===== src/rtl/pc_fetch_unit_if.sv =====
// Fetch-unit bus: instruction memory port, decode handshake, execute redirect and trap report.
// master = fetch unit side, slave = surrounding pipeline/memory side.
interface pc_fetch_unit_if #(
    parameter int unsigned ADDR_WIDTH  = 32,
    parameter int unsigned INSTR_WIDTH = 32
) ();
    logic [ADDR_WIDTH-1:0]  imem_addr;
    logic [INSTR_WIDTH-1:0] imem_rdata;
    logic                   out_valid;
    logic                   out_ready;
    logic [ADDR_WIDTH-1:0]  out_pc;
    logic [INSTR_WIDTH-1:0] out_instr;
    logic                   redirect_valid;
    logic [1:0]             redirect_op;
    logic [ADDR_WIDTH-1:0]  redirect_base;
    logic [ADDR_WIDTH-1:0]  redirect_offset;
    logic                   misalign_trap;
    logic [ADDR_WIDTH-1:0]  trap_addr;

    modport master (
        output imem_addr, out_valid, out_pc, out_instr, misalign_trap, trap_addr,
        input  imem_rdata, out_ready, redirect_valid, redirect_op, redirect_base, redirect_offset
    );

    modport slave (
        input  imem_addr, out_valid, out_pc, out_instr, misalign_trap, trap_addr,
        output imem_rdata, out_ready, redirect_valid, redirect_op, redirect_base, redirect_offset
    );
endinterface


===== src/rtl/pc_fetch_unit.sv =====
// PC generator and fetch stage with a small prefetch queue drained by decode.
// Optional macro FETCH_MISALIGN_TRAP_EN: halt fetch on misaligned redirect targets.
module pc_fetch_unit #(
    parameter int unsigned           ADDR_WIDTH  = 32,
    parameter int unsigned           INSTR_WIDTH = 32,
    parameter logic [ADDR_WIDTH-1:0] RESET_PC    = '0,
    parameter int unsigned           QUEUE_DEPTH = 2,
    parameter int unsigned           PC_STEP     = 4
) (
    input  logic          clk,
    input  logic          reset,
    pc_fetch_unit_if.master bus
);
    localparam int unsigned PTR_W = (QUEUE_DEPTH > 1) ? $clog2(QUEUE_DEPTH) : 1;
    localparam int unsigned CNT_W = $clog2(QUEUE_DEPTH + 1);
    localparam logic [PTR_W-1:0]      LAST_PTR = PTR_W'(QUEUE_DEPTH - 1);
    localparam logic [CNT_W-1:0]      FULL_CNT = CNT_W'(QUEUE_DEPTH);
    localparam logic [ADDR_WIDTH-1:0] STEP     = ADDR_WIDTH'(PC_STEP);

    typedef enum logic [0:0] {ST_RUN = 1'b0, ST_TRAP = 1'b1} state_t;

    state_t                  state_r, state_s;
    logic [ADDR_WIDTH-1:0]   fetch_pc_r, fetch_pc_s;
    logic [ADDR_WIDTH-1:0]   target_s;
    logic                    misaligned_s;
    logic                    misalign_trap_r, misalign_trap_s;
    logic [ADDR_WIDTH-1:0]   trap_addr_r, trap_addr_s;
    logic [ADDR_WIDTH-1:0]   q_pc_r    [QUEUE_DEPTH];
    logic [INSTR_WIDTH-1:0]  q_instr_r [QUEUE_DEPTH];
    logic [PTR_W-1:0]        rd_ptr_r, wr_ptr_r;
    logic [CNT_W-1:0]        count_r;
    logic                    valid_s, full_s, enq_s, deq_s, flush_s;

    // Pointers wrap explicitly so non-power-of-two depths work.
    function automatic logic [PTR_W-1:0] ptr_inc(input logic [PTR_W-1:0] p);
        if (p == LAST_PTR) begin
            return '0;
        end else begin
            return p + PTR_W'(1);
        end
    endfunction

    assign valid_s = (count_r != '0);
    assign full_s  = (count_r == FULL_CNT);

    // Redirect target computation and alignment handling.
    always_comb begin
        target_s = RESET_PC;
        case (bus.redirect_op)
            2'b00:   target_s = RESET_PC;
            2'b01:   target_s = bus.redirect_base + bus.redirect_offset;
            2'b10:   target_s = bus.redirect_offset;
            2'b11:   target_s = bus.redirect_offset & ~ADDR_WIDTH'(1'b1);
            default: target_s = RESET_PC;
        endcase
`ifdef FETCH_MISALIGN_TRAP_EN
        misaligned_s = (target_s[1:0] != 2'b00);
`else
        target_s     = {target_s[ADDR_WIDTH-1:2], 2'b00};
        misaligned_s = 1'b0;
`endif
    end

    // Next-state, queue control and fetch PC; redirect overrides everything.
    always_comb begin
        state_s         = state_r;
        fetch_pc_s      = fetch_pc_r;
        misalign_trap_s = misalign_trap_r;
        trap_addr_s     = trap_addr_r;
        enq_s           = 1'b0;
        deq_s           = 1'b0;
        flush_s         = 1'b0;
        if (bus.redirect_valid) begin
            flush_s    = 1'b1;
            fetch_pc_s = target_s;
            if (misaligned_s) begin
                state_s         = ST_TRAP;
                misalign_trap_s = 1'b1;
                trap_addr_s     = target_s;
            end else begin
                state_s         = ST_RUN;
                misalign_trap_s = 1'b0;
                trap_addr_s     = '0;
            end
        end else begin
            deq_s = valid_s && bus.out_ready;
            case (state_r)
                ST_RUN: begin
                    if (!full_s || deq_s) begin
                        enq_s      = 1'b1;
                        fetch_pc_s = fetch_pc_r + STEP;
                    end else begin
                        enq_s      = 1'b0;
                    end
                end
                ST_TRAP: enq_s   = 1'b0;
                default: state_s = ST_RUN;
            endcase
        end
    end

    // FSM state register.
    always_ff @(posedge clk or posedge reset) begin
        if (reset) begin
            state_r <= ST_RUN;
        end else begin
            state_r <= state_s;
        end
    end

    // Fetch PC, trap report and prefetch queue storage.
    always_ff @(posedge clk or posedge reset) begin
        if (reset) begin
            fetch_pc_r      <= RESET_PC;
            misalign_trap_r <= 1'b0;
            trap_addr_r     <= '0;
            rd_ptr_r        <= '0;
            wr_ptr_r        <= '0;
            count_r         <= '0;
            for (int i = 0; i < QUEUE_DEPTH; i++) begin
                q_pc_r[i]    <= '0;
                q_instr_r[i] <= '0;
            end
        end else begin
            fetch_pc_r      <= fetch_pc_s;
            misalign_trap_r <= misalign_trap_s;
            trap_addr_r     <= trap_addr_s;
            if (flush_s) begin
                rd_ptr_r <= '0;
                wr_ptr_r <= '0;
                count_r  <= '0;
            end else begin
                if (enq_s) begin
                    q_pc_r[wr_ptr_r]    <= fetch_pc_r;
                    q_instr_r[wr_ptr_r] <= bus.imem_rdata;
                    wr_ptr_r            <= ptr_inc(wr_ptr_r);
                end
                if (deq_s) begin
                    rd_ptr_r <= ptr_inc(rd_ptr_r);
                end
                case ({enq_s, deq_s})
                    2'b10:   count_r <= count_r + CNT_W'(1);
                    2'b01:   count_r <= count_r - CNT_W'(1);
                    default: count_r <= count_r;
                endcase
            end
        end
    end

    assign bus.imem_addr     = fetch_pc_r;
    assign bus.out_valid     = valid_s;
    assign bus.out_pc        = q_pc_r[rd_ptr_r];
    assign bus.out_instr     = q_instr_r[rd_ptr_r];
    assign bus.misalign_trap = misalign_trap_r;
    assign bus.trap_addr     = trap_addr_r;
endmodule


===== src/flat_wrapper.sv =====
// flat-port wrapper written by rule: the top's interface ports become plain ports
module pc_fetch_unit_flat 
#(
    parameter int unsigned           ADDR_WIDTH  = 32,
    parameter int unsigned           INSTR_WIDTH = 32,
    parameter logic [ADDR_WIDTH-1:0] RESET_PC    = '0,
    parameter int unsigned           QUEUE_DEPTH = 2,
    parameter int unsigned           PC_STEP     = 4
)
  (clk, reset, bus_imem_addr, bus_out_valid, bus_out_pc, bus_out_instr, bus_misalign_trap, bus_trap_addr, bus_imem_rdata, bus_out_ready, bus_redirect_valid, bus_redirect_op, bus_redirect_base, bus_redirect_offset);
  pc_fetch_unit_if #(.ADDR_WIDTH(ADDR_WIDTH), .INSTR_WIDTH(INSTR_WIDTH)) bus_i ();
  input  logic clk;
  input  logic reset;
  output wire logic [$bits(bus_i.imem_addr)-1:0] bus_imem_addr;
  output wire logic [$bits(bus_i.out_valid)-1:0] bus_out_valid;
  output wire logic [$bits(bus_i.out_pc)-1:0] bus_out_pc;
  output wire logic [$bits(bus_i.out_instr)-1:0] bus_out_instr;
  output wire logic [$bits(bus_i.misalign_trap)-1:0] bus_misalign_trap;
  output wire logic [$bits(bus_i.trap_addr)-1:0] bus_trap_addr;
  input wire logic [$bits(bus_i.imem_rdata)-1:0] bus_imem_rdata;
  input wire logic [$bits(bus_i.out_ready)-1:0] bus_out_ready;
  input wire logic [$bits(bus_i.redirect_valid)-1:0] bus_redirect_valid;
  input wire logic [$bits(bus_i.redirect_op)-1:0] bus_redirect_op;
  input wire logic [$bits(bus_i.redirect_base)-1:0] bus_redirect_base;
  input wire logic [$bits(bus_i.redirect_offset)-1:0] bus_redirect_offset;
  assign bus_imem_addr = bus_i.imem_addr;
  assign bus_out_valid = bus_i.out_valid;
  assign bus_out_pc = bus_i.out_pc;
  assign bus_out_instr = bus_i.out_instr;
  assign bus_misalign_trap = bus_i.misalign_trap;
  assign bus_trap_addr = bus_i.trap_addr;
  assign bus_i.imem_rdata = bus_imem_rdata;
  assign bus_i.out_ready = bus_out_ready;
  assign bus_i.redirect_valid = bus_redirect_valid;
  assign bus_i.redirect_op = bus_redirect_op;
  assign bus_i.redirect_base = bus_redirect_base;
  assign bus_i.redirect_offset = bus_redirect_offset;
  pc_fetch_unit #(.ADDR_WIDTH(ADDR_WIDTH), .INSTR_WIDTH(INSTR_WIDTH), .RESET_PC(RESET_PC), .QUEUE_DEPTH(QUEUE_DEPTH), .PC_STEP(PC_STEP)) u_core (.clk(clk), .reset(reset), .bus(bus_i));
endmodule

===== config.mk =====
export PLATFORM = asap7
export DESIGN_NAME = pc_fetch_unit_flat
export DESIGN_NICKNAME = d
export VERILOG_FILES = /design/src/rtl/pc_fetch_unit_if.sv /design/src/rtl/pc_fetch_unit.sv /design/src/flat_wrapper.sv
export SDC_FILE = /design/constraint.sdc
export NUM_CORES = 1
export LEC_CHECK = 0
export BUFFER_PORTS_ARGS = -buffer_cell BUFx2_ASAP7_75t_R
export CAP_MARGIN = 15
export CORE_ASPECT_RATIO = 1.5
export CORE_MARGIN = 1.2
export CORE_UTILIZATION = 31
export CORNER = TC
export DETAILED_ROUTE_END_ITERATION = 8
export SYNTH_ARGS = -nofsm -noshare
export SYNTH_HDL_FRONTEND = slang
export SYNTH_SLANG_ARGS = --single-unit

===== constraint.sdc =====
# times in ps, capacitances in fF
create_clock -name clk -period 633 [get_ports clk]
set_clock_uncertainty 15 [all_clocks]
set_input_delay 31.65 -clock clk [delete_from_list [all_inputs] [get_ports clk]]
set_output_delay 31.65 -clock clk [all_outputs]
set_load 1 [all_outputs]

==> Yosys cells after proc, flatten, opt, wreduce, memory -nomap -nowiden <==
Cells that the tools add are included.
{ "totals": {"register_bits": 164, "latchBits": 0, "mem_bits_rw": 0, "rom_bits": 0, "out_inout_bits": 130, "elab_cells": 62, "memories": 0} }
{ "op_classes": {"n_addsub": 6, "n_mul": 0, "div": 0, "magnitude_cmp": 3, "n_eq_ne": 6, "n_shift": 0, "n_mux": 25, "bitwise": 3, "n_reduce_logical": 11} }
{ "op_table": {"columns": ["op", "count"], "rows": [
  ["$mux W32", 9],
  ["$bwmux W64", 2],
  ["$pmux W32 S4", 1],
  ["$add A32 B3 Y32 const B", 1],
  ["$add A32 B32 Y32", 1],
  ["$demux W32 S1", 1],
  ["$mux W1", 10],
  ["$eq A2 B2 Y1 const B", 4],
  ["$reduce_bool A2 Y1", 4],
  ["$eq A2 B1 Y1 const B", 2],
  ["$ge A2 B2 Y1 const B", 2],
  ["$not A1 Y2", 2],
  ["$pmux W2 S2", 1],
  ["$reduce_bool A3 Y1", 1],
  ["$add A1 B1 Y1 const B", 2],
  ["$add A2 B1 Y2 const B", 1],
  ["$logic_and A1 B1 Y1", 2],
  ["$logic_not A2 Y1", 1],
  ["$lt A2 B1 Y1 const B", 1],
  ["$mux W2", 1],
  ["$reduce_and A2 Y1", 1],
  ["$sub A2 B1 Y2 const B", 1],
  ["$logic_not A1 Y1", 1],
  ["$logic_or A1 B1 Y1", 1],
  ["$not A1 Y1", 1]
]} }

==> Logic depth before layout (Yosys ltp) <==
Gate-level depths: netlist of the first run.
{ "depth": {"ltp_word": 8, "mapped_depth": 11, "mapped_depth_nobuf": 9} }

==> Worst setup path after synthesis of the first run <==
No wires, ideal clock.
{ "synth_timing": {"kind": "register to register", "from": "register u_core.fetch_pc_r[3], in the netlist u_core.bus.imem_addr[3]", "to": "register u_core.fetch_pc_r[30], in the netlist u_core.bus.imem_addr[30]", "setup_ps": 18.4, "arrival_ps": 434.3, "t_required_ps": 599.6, "slack_ps": 165.3, "stages_incl_launch_ff": 10, "n_path_buf": 0, "period_less_slack_ps": 467.7, "cell_sequence": "DFFASRHQNx1 > OR4x1 > OR4x2 > OR5x1 > OR4x1 > OR3x1 > XNOR2x1 > NAND2x1 > AND5x1 > OR3x2"} }
{ "synth_between": {"elab_chain_cells": 3} }
{ "synth_lines": {"columns": ["item", "line_no", "source"], "rows": [
  ["start, declared", "pc_fetch_unit.sv:23", "logic [ADDR_WIDTH-1:0] fetch_pc_r, fetch_pc_s;"],
  ["start signal, assigned", "pc_fetch_unit.sv:125", "fetch_pc_r <= fetch_pc_s;"],
  ["$add A32 B3 Y32", "pc_fetch_unit.sv:91", "fetch_pc_s = fetch_pc_r + STEP;"],
  ["$mux W32", "pc_fetch_unit.sv:89", "if (!full_s || deq_s) begin"],
  ["$mux W32", "pc_fetch_unit.sv:73", "if (bus.redirect_valid) begin"]
]} }
No other way between the ends. The select of a mux whose other input is x is not followed.
A chain may end at the register's enable or synchronous reset.

==> Final worst setup path of the first run <==
Ends and elaborated chain as after synthesis.

==> flow_metrics.py, run 1 <==
metrics = {
    "die": {
        "rows": 105,
        "design.core.area_sq_um": 539,
        "io_pins": 232,
        "dieArea_sq_um": 667,
        "die_w_um": 21.5,
        "start_util_pct": 31.4,
        "chipHeight_um": 31.0,
    },
    "timing": {
        "slew-limit-headroom_pct": 21.0,
        "post-route-period-util_pct": 82.8,
        "rsz0062_at_grt": "false",
        "min_period_ps": 524,
        "drv_slew": 0,
        "finalSetupTns_ps": 0,
        "fmax_mhz": 1910,
        "finalSetupViolCount": 0,
        "hold_viol_final": 0,
        "tightestPinTransition_ps": 253,
        "finalWorstSetupSlack_ps": 109,
    },
    "clock_network": {
        "cts.path.max_buffers": 2,
        "htreeDepth": 4,
        "cts_sinks": 158,
        "clkTransAtPathRegs_ps": 14,
        "clk_latency_ps": 81,
        "root_buffer": "BUFx8",
        "cts_buffers": 17,
        "cts_tree": "done",
    },
    "grt": {
        "track_usage_pct": 7.46,
        "grt_max_degree": 125,
        "grt_pass1_vias": 12177,
        "grt_overflow": 0,
        "grt_pass1_wl_um": 6440,
    },
    "route": {
        "route.detailed.drc": 0,
        "drtIter0Drc": 214,
        "post_drt_wl_per_cell_um": 2.11,
        "routed_wl_um": 4160,
        "wl_m3_um": 2160,
        "drt.antenna.violating_nets": 0,
        "firstDrtPassIters": 4,
        "avgViaCountPerCell": 6.61,
        "wl_m4_um": 317,
        "wl_m2_um": 1570,
        "vias": 13018,
    },
    "synthesis": {
        "netlist.area_leader.share_pct": 35.4,
        "ys_types": 39,
        "yosys.area.top_type": "DFFASRHQNx1",
        "synth_warnings": 1,
        "synth-seq-area-share_pct": 35.4,
        "synth_cells": 1310,
        "ys_seq_elements": 158,
        "avgSynthCellArea_sq_um": 0.129,
        "netlist_area_sq_um": 169,
        "ys_top_cells_by_area": "DFFASRHQNx1 (35%), OA21x2 (13%), NAND2x1 (8.9%), BUFx2 (4.8%), XOR2x2 (3.8%)",
    },
    "place": {
        "dpl.hpwl_um": 3130,
        "place.gp.congestion": 0.543,
        "io_buffers": 194,
        "place_worst_setup_slack_ps": 137,
    },
    "worst_setup_path": {
        "cp_slowest_cell": "DFFASRHQNx1",
        "cp_num_buf_inv": 1,
        "critPathTopFamily": "simple AND/OR/NAND/NOR gates",
        "end_kind": "register",
        "start_kind": "register",
        "critical_path_class": "reg2reg",
        "critPathArrivalTime_ps": 568,
        "crit_top_cell": "OR4x1",
        "cp_cell_sequence": "OR4x1, OR4x2, OR5x1, OR4x1, OR3x1, XNOR2x1, NAND2x1, AND5x1, OR3x2, BUFx2",
        "crit_fanout": 7,
        "required_ps": 677,
        "crit_path_max_incr_delay_ps": 74,
    },
    "min_path": {
        "hold_class": "in2async",
    },
    "run_status": {
        "outcome": "complete, no violations",
    },
    "final_layout": {
        "mostFrequentLayoutCells": "BUFx2 (330), OA21x2 (217), NAND2x1 (173)",
        "area_growth_syn_to_layout_pct": 22.8,
        "diodes": 0,
        "drive_gt1_share_pct": 47.7,
        "layout_commonest_cell": "BUFx2",
        "nets": 1850,
    },
    "power": {
        "leakagePower_nw": 148,
        "power.density_mw_per_mm2": 5570,
        "peakVddDrop_mv": 2.13,
    },
    "job": {
        "cap_violations": 0,
    },
}
[routing by layer]
metal / part of all wire [%] / GRT usage [%] / vias to the layer above
M5: 2.5 / 1.67 / 0
M4: 7.6 / 1.96 / 108
M7: 0 / 0 / -
M3: 52 / 16.2 / 609
M1: - / - / 5068
M6: 0 / 0 / 0
M2: 38 / 16.2 / 7233
[registers in the layout (all words and copies together) (netlist names)]
signal / count
u_core.wr_ptr_r: 1
u_core.bus.imem_addr: 30
u_core.count_r: 2
u_core.q_instr_r: 64
u_core.rd_ptr_r: 1
u_core.q_pc_r: 60
[logic make-up (layout without fill, tap and decap cells)]
kind of cell,count (synthesis),count (layout),share of synthesized area [%]
simple gates,448,448,24.1
compound gates,372,372,24.1
buf+inv,237,494,8.13
flops,158,158,35.4
xor+xnor,60,60,5.69
fa+ha+maj,33,33,2.56
other cells,2,195,0.0517
[through the flow]
step	instances	utilization [%]	power [mW]	hold WS (ps)	area, sq um
after floorplan	1503	-	0.709	25.1	178
after global placement	1803	35.4	0.793	45.2	191
after detailed placement	1803	35.4	0.797	45.4	191
after CTS	1969	38.6	1.17	0.527	208
after global routing	1970	38.6	1.20	1.43	208
final	1970	38.6	1.16	0.615	208
[worst reg2reg max path, stage delays in order, from the launching register on]
cell and delay [ps]:
DFFASRHQNx1 74, OR4x1 56, OR4x2 64, OR5x1 73, OR4x1 56, OR3x1 41, XNOR2x1 28, NAND2x1 18
AND5x1 44, OR3x2 18, BUFx2 16
[Yosys cell counts, drive strengths merged]
| master | count |
|---|---|
| TIEHI | 1 |
| OR5 | 7 |
| MAJ | 33 |
| AND2 | 73 |
| AOI221 | 3 |
| XOR2 | 40 |
| NOR3 | 8 |
| OR3 | 53 |
| AOI22 | 2 |
| AO31 | 5 |
| AND3 | 32 |
| NAND3 | 4 |
| NOR2 | 14 |
| AO32 | 6 |
| AND5 | 2 |
| DFFASRHQN | 158 |
| AO22 | 7 |
| AO221 | 18 |
| OR2 | 50 |
| NAND2 | 173 |
| TIELO | 1 |
| AO21 | 56 |
| AND4 | 17 |
| BUF | 115 |
| OA221 | 1 |
| OR4 | 15 |
| OA31 | 2 |
| OA22 | 1 |
| INV | 122 |
| XNOR2 | 20 |
| AO211 | 3 |
| OA211 | 19 |
| OA21 | 217 |
| AOI21 | 14 |
| OAI21 | 18 |
[path summary, 6_finish.rpt]
check | start | endpoint | slack [ps] | cells past startpoint
hold reg to reg | u_core.bus.imem_addr[21]$_DFFE_PP0P_ | u_core.bus.imem_addr[21]$_DFFE_PP0P_ | 55 | 1
max in group asynchronous | reset | u_core.q_instr_r[35]$_DFFE_PP0P_ | 389 | 6
setup reg to reg | u_core.bus.imem_addr[3]$_DFFE_PP0P_ | u_core.bus.imem_addr[30]$_DFFE_PP0P_ | 109 | 10
min in group clk | bus_redirect_offset[11] | u_core.bus.imem_addr[11]$_DFFE_PP0P_ | 2 | 5
setup / recovery | u_core.bus.imem_addr[3]$_DFFE_PP0P_ | u_core.bus.imem_addr[30]$_DFFE_PP0P_ | 109 | 10
hold / removal | reset | u_core.q_instr_r[47]$_DFFE_PP0P_ | 0.6 | 5
[layout make-up]
class | instances | area [sq um]
inverter | 122 | 5.39
clock inverter | 10 | 1.14
clock buffer | 21 | 6.09
fill | 2690 | 331
tap | 210 | 6.12
multi-input combinational | 913 | 95.6
tie | 195 | 8.53
timing repair buffer | 341 | 25.2
sequential | 158 | 59.9
[report_power, final]
group	internal [mW]	switching, mW
Clock	0.211	0.136
Sequential	0.352	0.0421
Combinational	0.224	0.194
[timing repair]
action | 4_1_cts | 5_1_grt
gates resized for setup | 0 | 0
setup buffers | 0 | 0
hold buffers | 135 | 1
hold endpoints to repair | 156 | 11
(Power assumes the default switching activity.)
==> run 2: changes to the inputs <==
clock period = 500 ps   (was 633 ps; I/O delays follow)
==> flow_metrics.py, run 2 (synthesis results as in run 1) <==
metrics = {
    "run_status": {
        "outcome": "complete, no violations",
    },
    "grt": {
        "grtUsagem3_pct": 16.5,
        "grt_overflow": 0,
        "grt_pass1_wl_um": 6550,
        "grt_use_m2_pct": 16.4,
        "grt_pass1_vias": 12428,
        "track_usage_pct": 7.60,
        "grt_use_m4_pct": 2.12,
        "busiest_layer": "M3",
        "grt_max_degree": 93,
    },
    "worst_setup_path": {
        "crit_path_max_incr_delay_ps": 66,
        "required_ps": 544,
        "critical_path_class": "reg2reg",
        "end_kind": "register",
        "critPathArrivalTime_ps": 524,
        "cp_cell_sequence": "OR4x1, OR4x2, OR5x1, OR4x1, OR3x1, XNOR2x1, NAND2x1, AND5x1, OR3x2",
        "start_kind": "register",
        "crit_top_cell": "OR4x1",
        "cp_num_buf_inv": 0,
        "cp_slowest_cell": "DFFASRHQNx1",
        "critPathTopFamily": "simple AND/OR/NAND/NOR gates",
        "crit_fanout": 7,
    },
    "route": {
        "drt.antenna.violating_nets": 0,
        "drtIter0Drc": 166,
        "firstDrtPassIters": 4,
        "route.detailed.drc": 0,
        "avgViaCountPerCell": 6.50,
        "routed_wl_um": 4220,
        "vias": 13176,
        "post_drt_wl_per_cell_um": 2.08,
    },
    "timing": {
        "finalSetupViolCount": 0,
        "drv_slew": 0,
        "finalSetupTns_ps": 0,
        "tightestPinTransition_ps": 204,
        "hold_viol_final": 0,
        "min_period_ps": 480,
        "post-route-period-util_pct": 96.0,
        "slew-limit-headroom_pct": 36.2,
        "rsz0062_at_grt": "false",
        "fmax_mhz": 2080,
        "finalWorstSetupSlack_ps": 20.2,
    },
    "power": {
        "power.density_mw_per_mm2": 6930,
        "p_int_mw": 0.999,
        "leakagePower_nw": 153,
        "peakVddDrop_mv": 2.78,
        "p_switching_mw": 0.472,
        "p_clk_share_pct": 29.3,
        "combPwrFrac_pct": 37.1,
        "finalPower_mw": 1.47,
        "swShare_pct": 32.1,
        "seqPwrFrac_pct": 33.5,
    },
    "clock_network": {
        "cts_setup_buffers": 0,
        "cts_sinks": 158,
        "root_buffer": "BUFx8",
        "clkTransAtPathRegs_ps": 14,
        "clk_latency_ps": 80,
        "cts_hold_buffers": 174,
        "htreeDepth": 4,
        "cts_buffers": 17,
        "cts_tree": "done",
        "cts_resized": 0,
        "cts.path.max_buffers": 2,
    },
    "place": {
        "place_inst": 1822,
        "place_worst_setup_slack_ps": 27.4,
        "io_buffers": 194,
        "place.gp.congestion": 0.543,
        "dpl.hpwl_um": 3160,
    },
    "final_layout": {
        "instances_no_fill": 2028,
        "layout_commonest_cell": "BUFx2",
        "largest_reg_flops": 64,
        "final_util_pct": 39.4,
        "diodes": 0,
        "drive_gt1_share_pct": 49.3,
        "largest-register": "u_core.q_instr_r",
        "mostFrequentLayoutCells": "BUFx2 (369), OA21x2 (217), NAND2x1 (173)",
        "fillCellCount": 2759,
        "area_growth_syn_to_layout_pct": 25.3,
        "nets": 1907,
    },
    "job": {
        "cap_violations": 0,
    },
    "die": {
        "chipHeight_um": 31.0,
        "design.core.area_sq_um": 539,
        "die_w_um": 21.5,
        "rows": 105,
        "io_pins": 232,
        "dieArea_sq_um": 667,
        "start_util_pct": 31.4,
    },
    "min_path": {
        "hold_class": "in2reg",
    },
}
==> run 2: power by group through the flow <==
stage                     logic [mW]  registers (mW)  clock network [mW]
final                          0.546           0.494               0.431
after global routing           0.579           0.498               0.451
after CTS                      0.551           0.494               0.440
after detailed placement       0.516           0.501                   0
after global placement         0.512           0.499                   0
after floorplan                0.398           0.500                   0
==> run 2: path summary, 6_finish.rpt <==
kind	from	end	slack, ps	cells after the start
worst max-delay path	u_core.bus.imem_addr[5]$_DFFE_PP0P_	u_core.bus.imem_addr[30]$_DFFE_PP0P_	20	9
worst min-delay path	bus_redirect_offset[11]	u_core.bus.imem_addr[11]$_DFFE_PP0P_	4	5
worst max register to register	u_core.bus.imem_addr[5]$_DFFE_PP0P_	u_core.bus.imem_addr[30]$_DFFE_PP0P_	20	9
worst min register to register	u_core.bus.imem_addr[21]$_DFFE_PP0P_	u_core.bus.imem_addr[21]$_DFFE_PP0P_	53	1
max in group asynchronous	reset	u_core.q_pc_r[2]$_DFFE_PP0P_	323	6
min in group asynchronous	reset	u_core.q_instr_r[12]$_DFFE_PP0P_	16	5
==> run 2: worst register-to-register path: stages (launching register included) <==
cell         delay (ps)
DFFASRHQNx1          66
OR4x1                55
OR4x2                64
OR5x1                60
OR4x1                51
OR3x1                40
XNOR2x1              29
NAND2x1              18
AND5x1               43
OR3x2                18
==> run 2: final cells by class <==
type                       instances  area (sq um)  area share (%)
clock buffer                      21          5.93            2.80
clock inverter                    11          1.01           0.474
inverter                         122          5.39            2.54
multi-input combinational        913          95.6            45.1
sequential                       158          59.9            28.2
tap                              210          6.12            2.89
tie                              195          8.53            4.02
timing repair buffer             398          29.7            14.0
==> run 2: through the flow <==
| stage | area, sq um | hold WS [ps] |
|---|---|---|
| global placement | 193 | 38.8 |
| floorplan | 178 | 18.5 |
| detailed placement | 193 | 38.8 |
| global route | 212 | 1.72 |
| finish | 212 | 3.66 |
| CTS | 212 | 0.623 |
==> run 2: metal layers <==
metal	vias to the layer above	routed length, um
M4	117	327
M7	-	0
M2	7293	1590
M5	0	114
M3	583	2190
M1	5183	-
M6	0	0
==> run 3: changes to the inputs <==
--- a/config.mk
+++ b/config.mk
@@ -13,4 +13,5 @@
 export CORNER = TC
 export DETAILED_ROUTE_END_ITERATION = 8
+export HOLD_SLACK_MARGIN = 12.0
 export SYNTH_ARGS = -nofsm -noshare
 export SYNTH_HDL_FRONTEND = slang
--- a/constraint.sdc
+++ b/constraint.sdc
@@ -4,3 +4,3 @@
 set_input_delay 25 -clock clk [delete_from_list [all_inputs] [get_ports clk]]
 set_output_delay 25 -clock clk [all_outputs]
-set_load 1 [all_outputs]
+set_load 2 [all_outputs]
==> flow_metrics.py, run 3 (synthesis results as in run 1) <==
metrics = {
    "worst_setup_path": {
        "worst-r2r-cell-count": 9,
        "critPathArrivalTime_ps": 523,
        "crit_fanout": 7,
        "required_ps": 544,
        "cp_cell_sequence": "OR4x1, OR4x2, OR5x1, OR4x1, OR3x1, XNOR2x1, NAND2x1, AND5x1, OR3x2",
        "start_kind": "register",
        "end_kind": "register",
        "critical_path_class": "reg2reg",
        "crit_path_max_incr_delay_ps": 66,
        "crit_top_cell": "OR4x1",
        "cp_slowest_cell": "DFFASRHQNx1",
    },
    "route": {
        "post_drt_wl_per_cell_um": 2.05,
        "route.detailed.drc": 0,
        "wl_m4_um": 319,
        "vias": 13448,
        "maxUsedRoutingLayer": "M5",
        "avgViaCountPerCell": 6.47,
        "routed_wl_um": 4270,
        "drt.antenna.violating_nets": 0,
        "firstDrtPassIters": 4,
        "drtIter0Drc": 196,
        "wl_m2_um": 1630,
        "wl_m3_um": 2230,
    },
    "final_layout": {
        "diodes": 0,
        "final_util_pct": 40.1,
        "drive_gt1_share_pct": 50.7,
        "mostFrequentLayoutCells": "BUFx2 (421), OA21x2 (217), NAND2x1 (173)",
        "layout_commonest_cell": "BUFx2",
        "nets": 1959,
        "largest-register": "u_core.q_instr_r",
        "largest_reg_flops": 64,
        "area_growth_syn_to_layout_pct": 27.6,
        "postLayoutCellArea_sq_um": 216,
    },
    "die": {
        "design.core.area_sq_um": 539,
        "io_pins": 232,
        "start_util_pct": 31.4,
        "die_w_um": 21.5,
        "dieArea_sq_um": 667,
        "rows": 105,
        "chipHeight_um": 31.0,
    },
    "timing": {
        "min_period_ps": 479,
        "hold_viol_final": 0,
        "finalSetupViolCount": 0,
        "slew-limit-headroom_pct": 34.3,
        "finalSetupTns_ps": 0,
        "post-route-period-util_pct": 95.8,
        "drv_slew": 0,
        "finalWorstSetupSlack_ps": 21.2,
        "fmax_mhz": 2090,
        "rsz0062_at_grt": "false",
        "tightestPinTransition_ps": 210,
    },
    "clock_network": {
        "cts_sinks": 158,
        "htreeDepth": 4,
        "cts.path.max_buffers": 2,
        "cts_tree": "done",
        "clk_latency_ps": 80,
        "cts_buffers": 17,
        "clkTransAtPathRegs_ps": 14,
        "root_buffer": "BUFx8",
        "cts_setup_buffers": 0,
    },
    "power": {
        "finalPower_mw": 1.50,
        "leakagePower_nw": 157,
        "seqPwrFrac_pct": 32.9,
        "swShare_pct": 33.0,
        "p_switching_mw": 0.495,
        "combPwrFrac_pct": 38.4,
        "p_clk_share_pct": 28.7,
        "power.density_mw_per_mm2": 6950,
        "peakVddDrop_mv": 2.78,
        "p_int_mw": 1.01,
    },
    "place": {
        "place_worst_setup_slack_ps": 27.4,
        "place.gp.congestion": 0.543,
        "io_buffers": 194,
        "placed_area_sq_um": 193,
        "dpl.hpwl_um": 3160,
    },
    "grt": {
        "grt_overflow": 0,
        "grt_pass1_wl_um": 6650,
        "grt_pass1_vias": 12700,
        "grt_max_degree": 93,
        "track_usage_pct": 7.70,
    },
    "job": {
        "cap_violations": 0,
    },
    "run_status": {
        "outcome": "complete, no violations",
    },
    "min_path": {
        "hold_depth": 5,
        "hold_class": "in2reg",
    },
}
run 3: cell count changes in the layout (fill, tap and decap cells not counted), sizes merged:
cell  previous run  this run
BUF            419       471
run 3: routing by layer:
layer / global-route usage (%) / vias up
M2: 16.7 / 7450
M5: 1.62 / 0
M4: 2.09 / 116
M1: - / 5287
M3: 16.8 / 595
M7: 0 / -
M6: 0 / 0
run 3: through the flow:
step / std cells / hold WS (ps)
global placement: 1822 / 38.8
floorplan: 1503 / 18.5
CTS: 2080 / 12.2
global route: 2080 / 13.1
detailed placement: 1822 / 38.8
finish: 2080 / 14.2
run 3: layout make-up:
type / instances / area, sq um
tap: 210 / 6.12
multi-input combinational: 913 / 95.6
fill: 2761 / 323
clock inverter: 11 / 1.01
timing repair buffer: 450 / 33.5
sequential: 158 / 59.9
inverter: 122 / 5.39
clock buffer: 21 / 5.93
tie: 195 / 8.53
run 3: final timing paths:
| kind | slack (ps) | start | end |
|---|---|---|---|
| hold reg to reg | 56 | u_core.q_pc_r[49]$_DFFE_PP0P_ | u_core.q_pc_r[49]$_DFFE_PP0P_ |
| setup / recovery | 21 | u_core.bus.imem_addr[5]$_DFFE_PP0P_ | u_core.bus.imem_addr[30]$_DFFE_PP0P_ |
| min in group asynchronous | 19 | reset | u_core.q_pc_r[44]$_DFFE_PP0P_ |
| hold / removal | 14 | bus_redirect_offset[18] | u_core.bus.imem_addr[18]$_DFFE_PP0P_ |
| setup reg to reg | 21 | u_core.bus.imem_addr[5]$_DFFE_PP0P_ | u_core.bus.imem_addr[30]$_DFFE_PP0P_ |
| max in group asynchronous | 314 | reset | u_core.q_pc_r[54]$_DFFE_PP0P_ |
run 3: timing repair:
item / CTS / global route
hold buffers: 226 / 0
hold endpoints to repair: 170 / 0
setup endpoints to repair: 0 / 0
gates resized for setup: 0 / 0
run 3: power groups by stage:
stage	registers (mW)	clock network (mW)	logic, mW
2_1_floorplan	0.500	0	0.419
3_3_place_gp	0.499	0	0.533
3_5_place_dp	0.501	0	0.537
4_1_cts	0.494	0.440	0.581
5_1_grt	0.498	0.451	0.609
6_report	0.494	0.432	0.577
run 3: worst max-delay path: cells and delay by family, from the launching register on:
| family | cells | cell delay [ps] |
|---|---|---|
| flip-flops | 1 | 66 |
| XOR/XNOR | 1 | 28 |
| AND/OR/NAND/NOR | 8 | 345 |
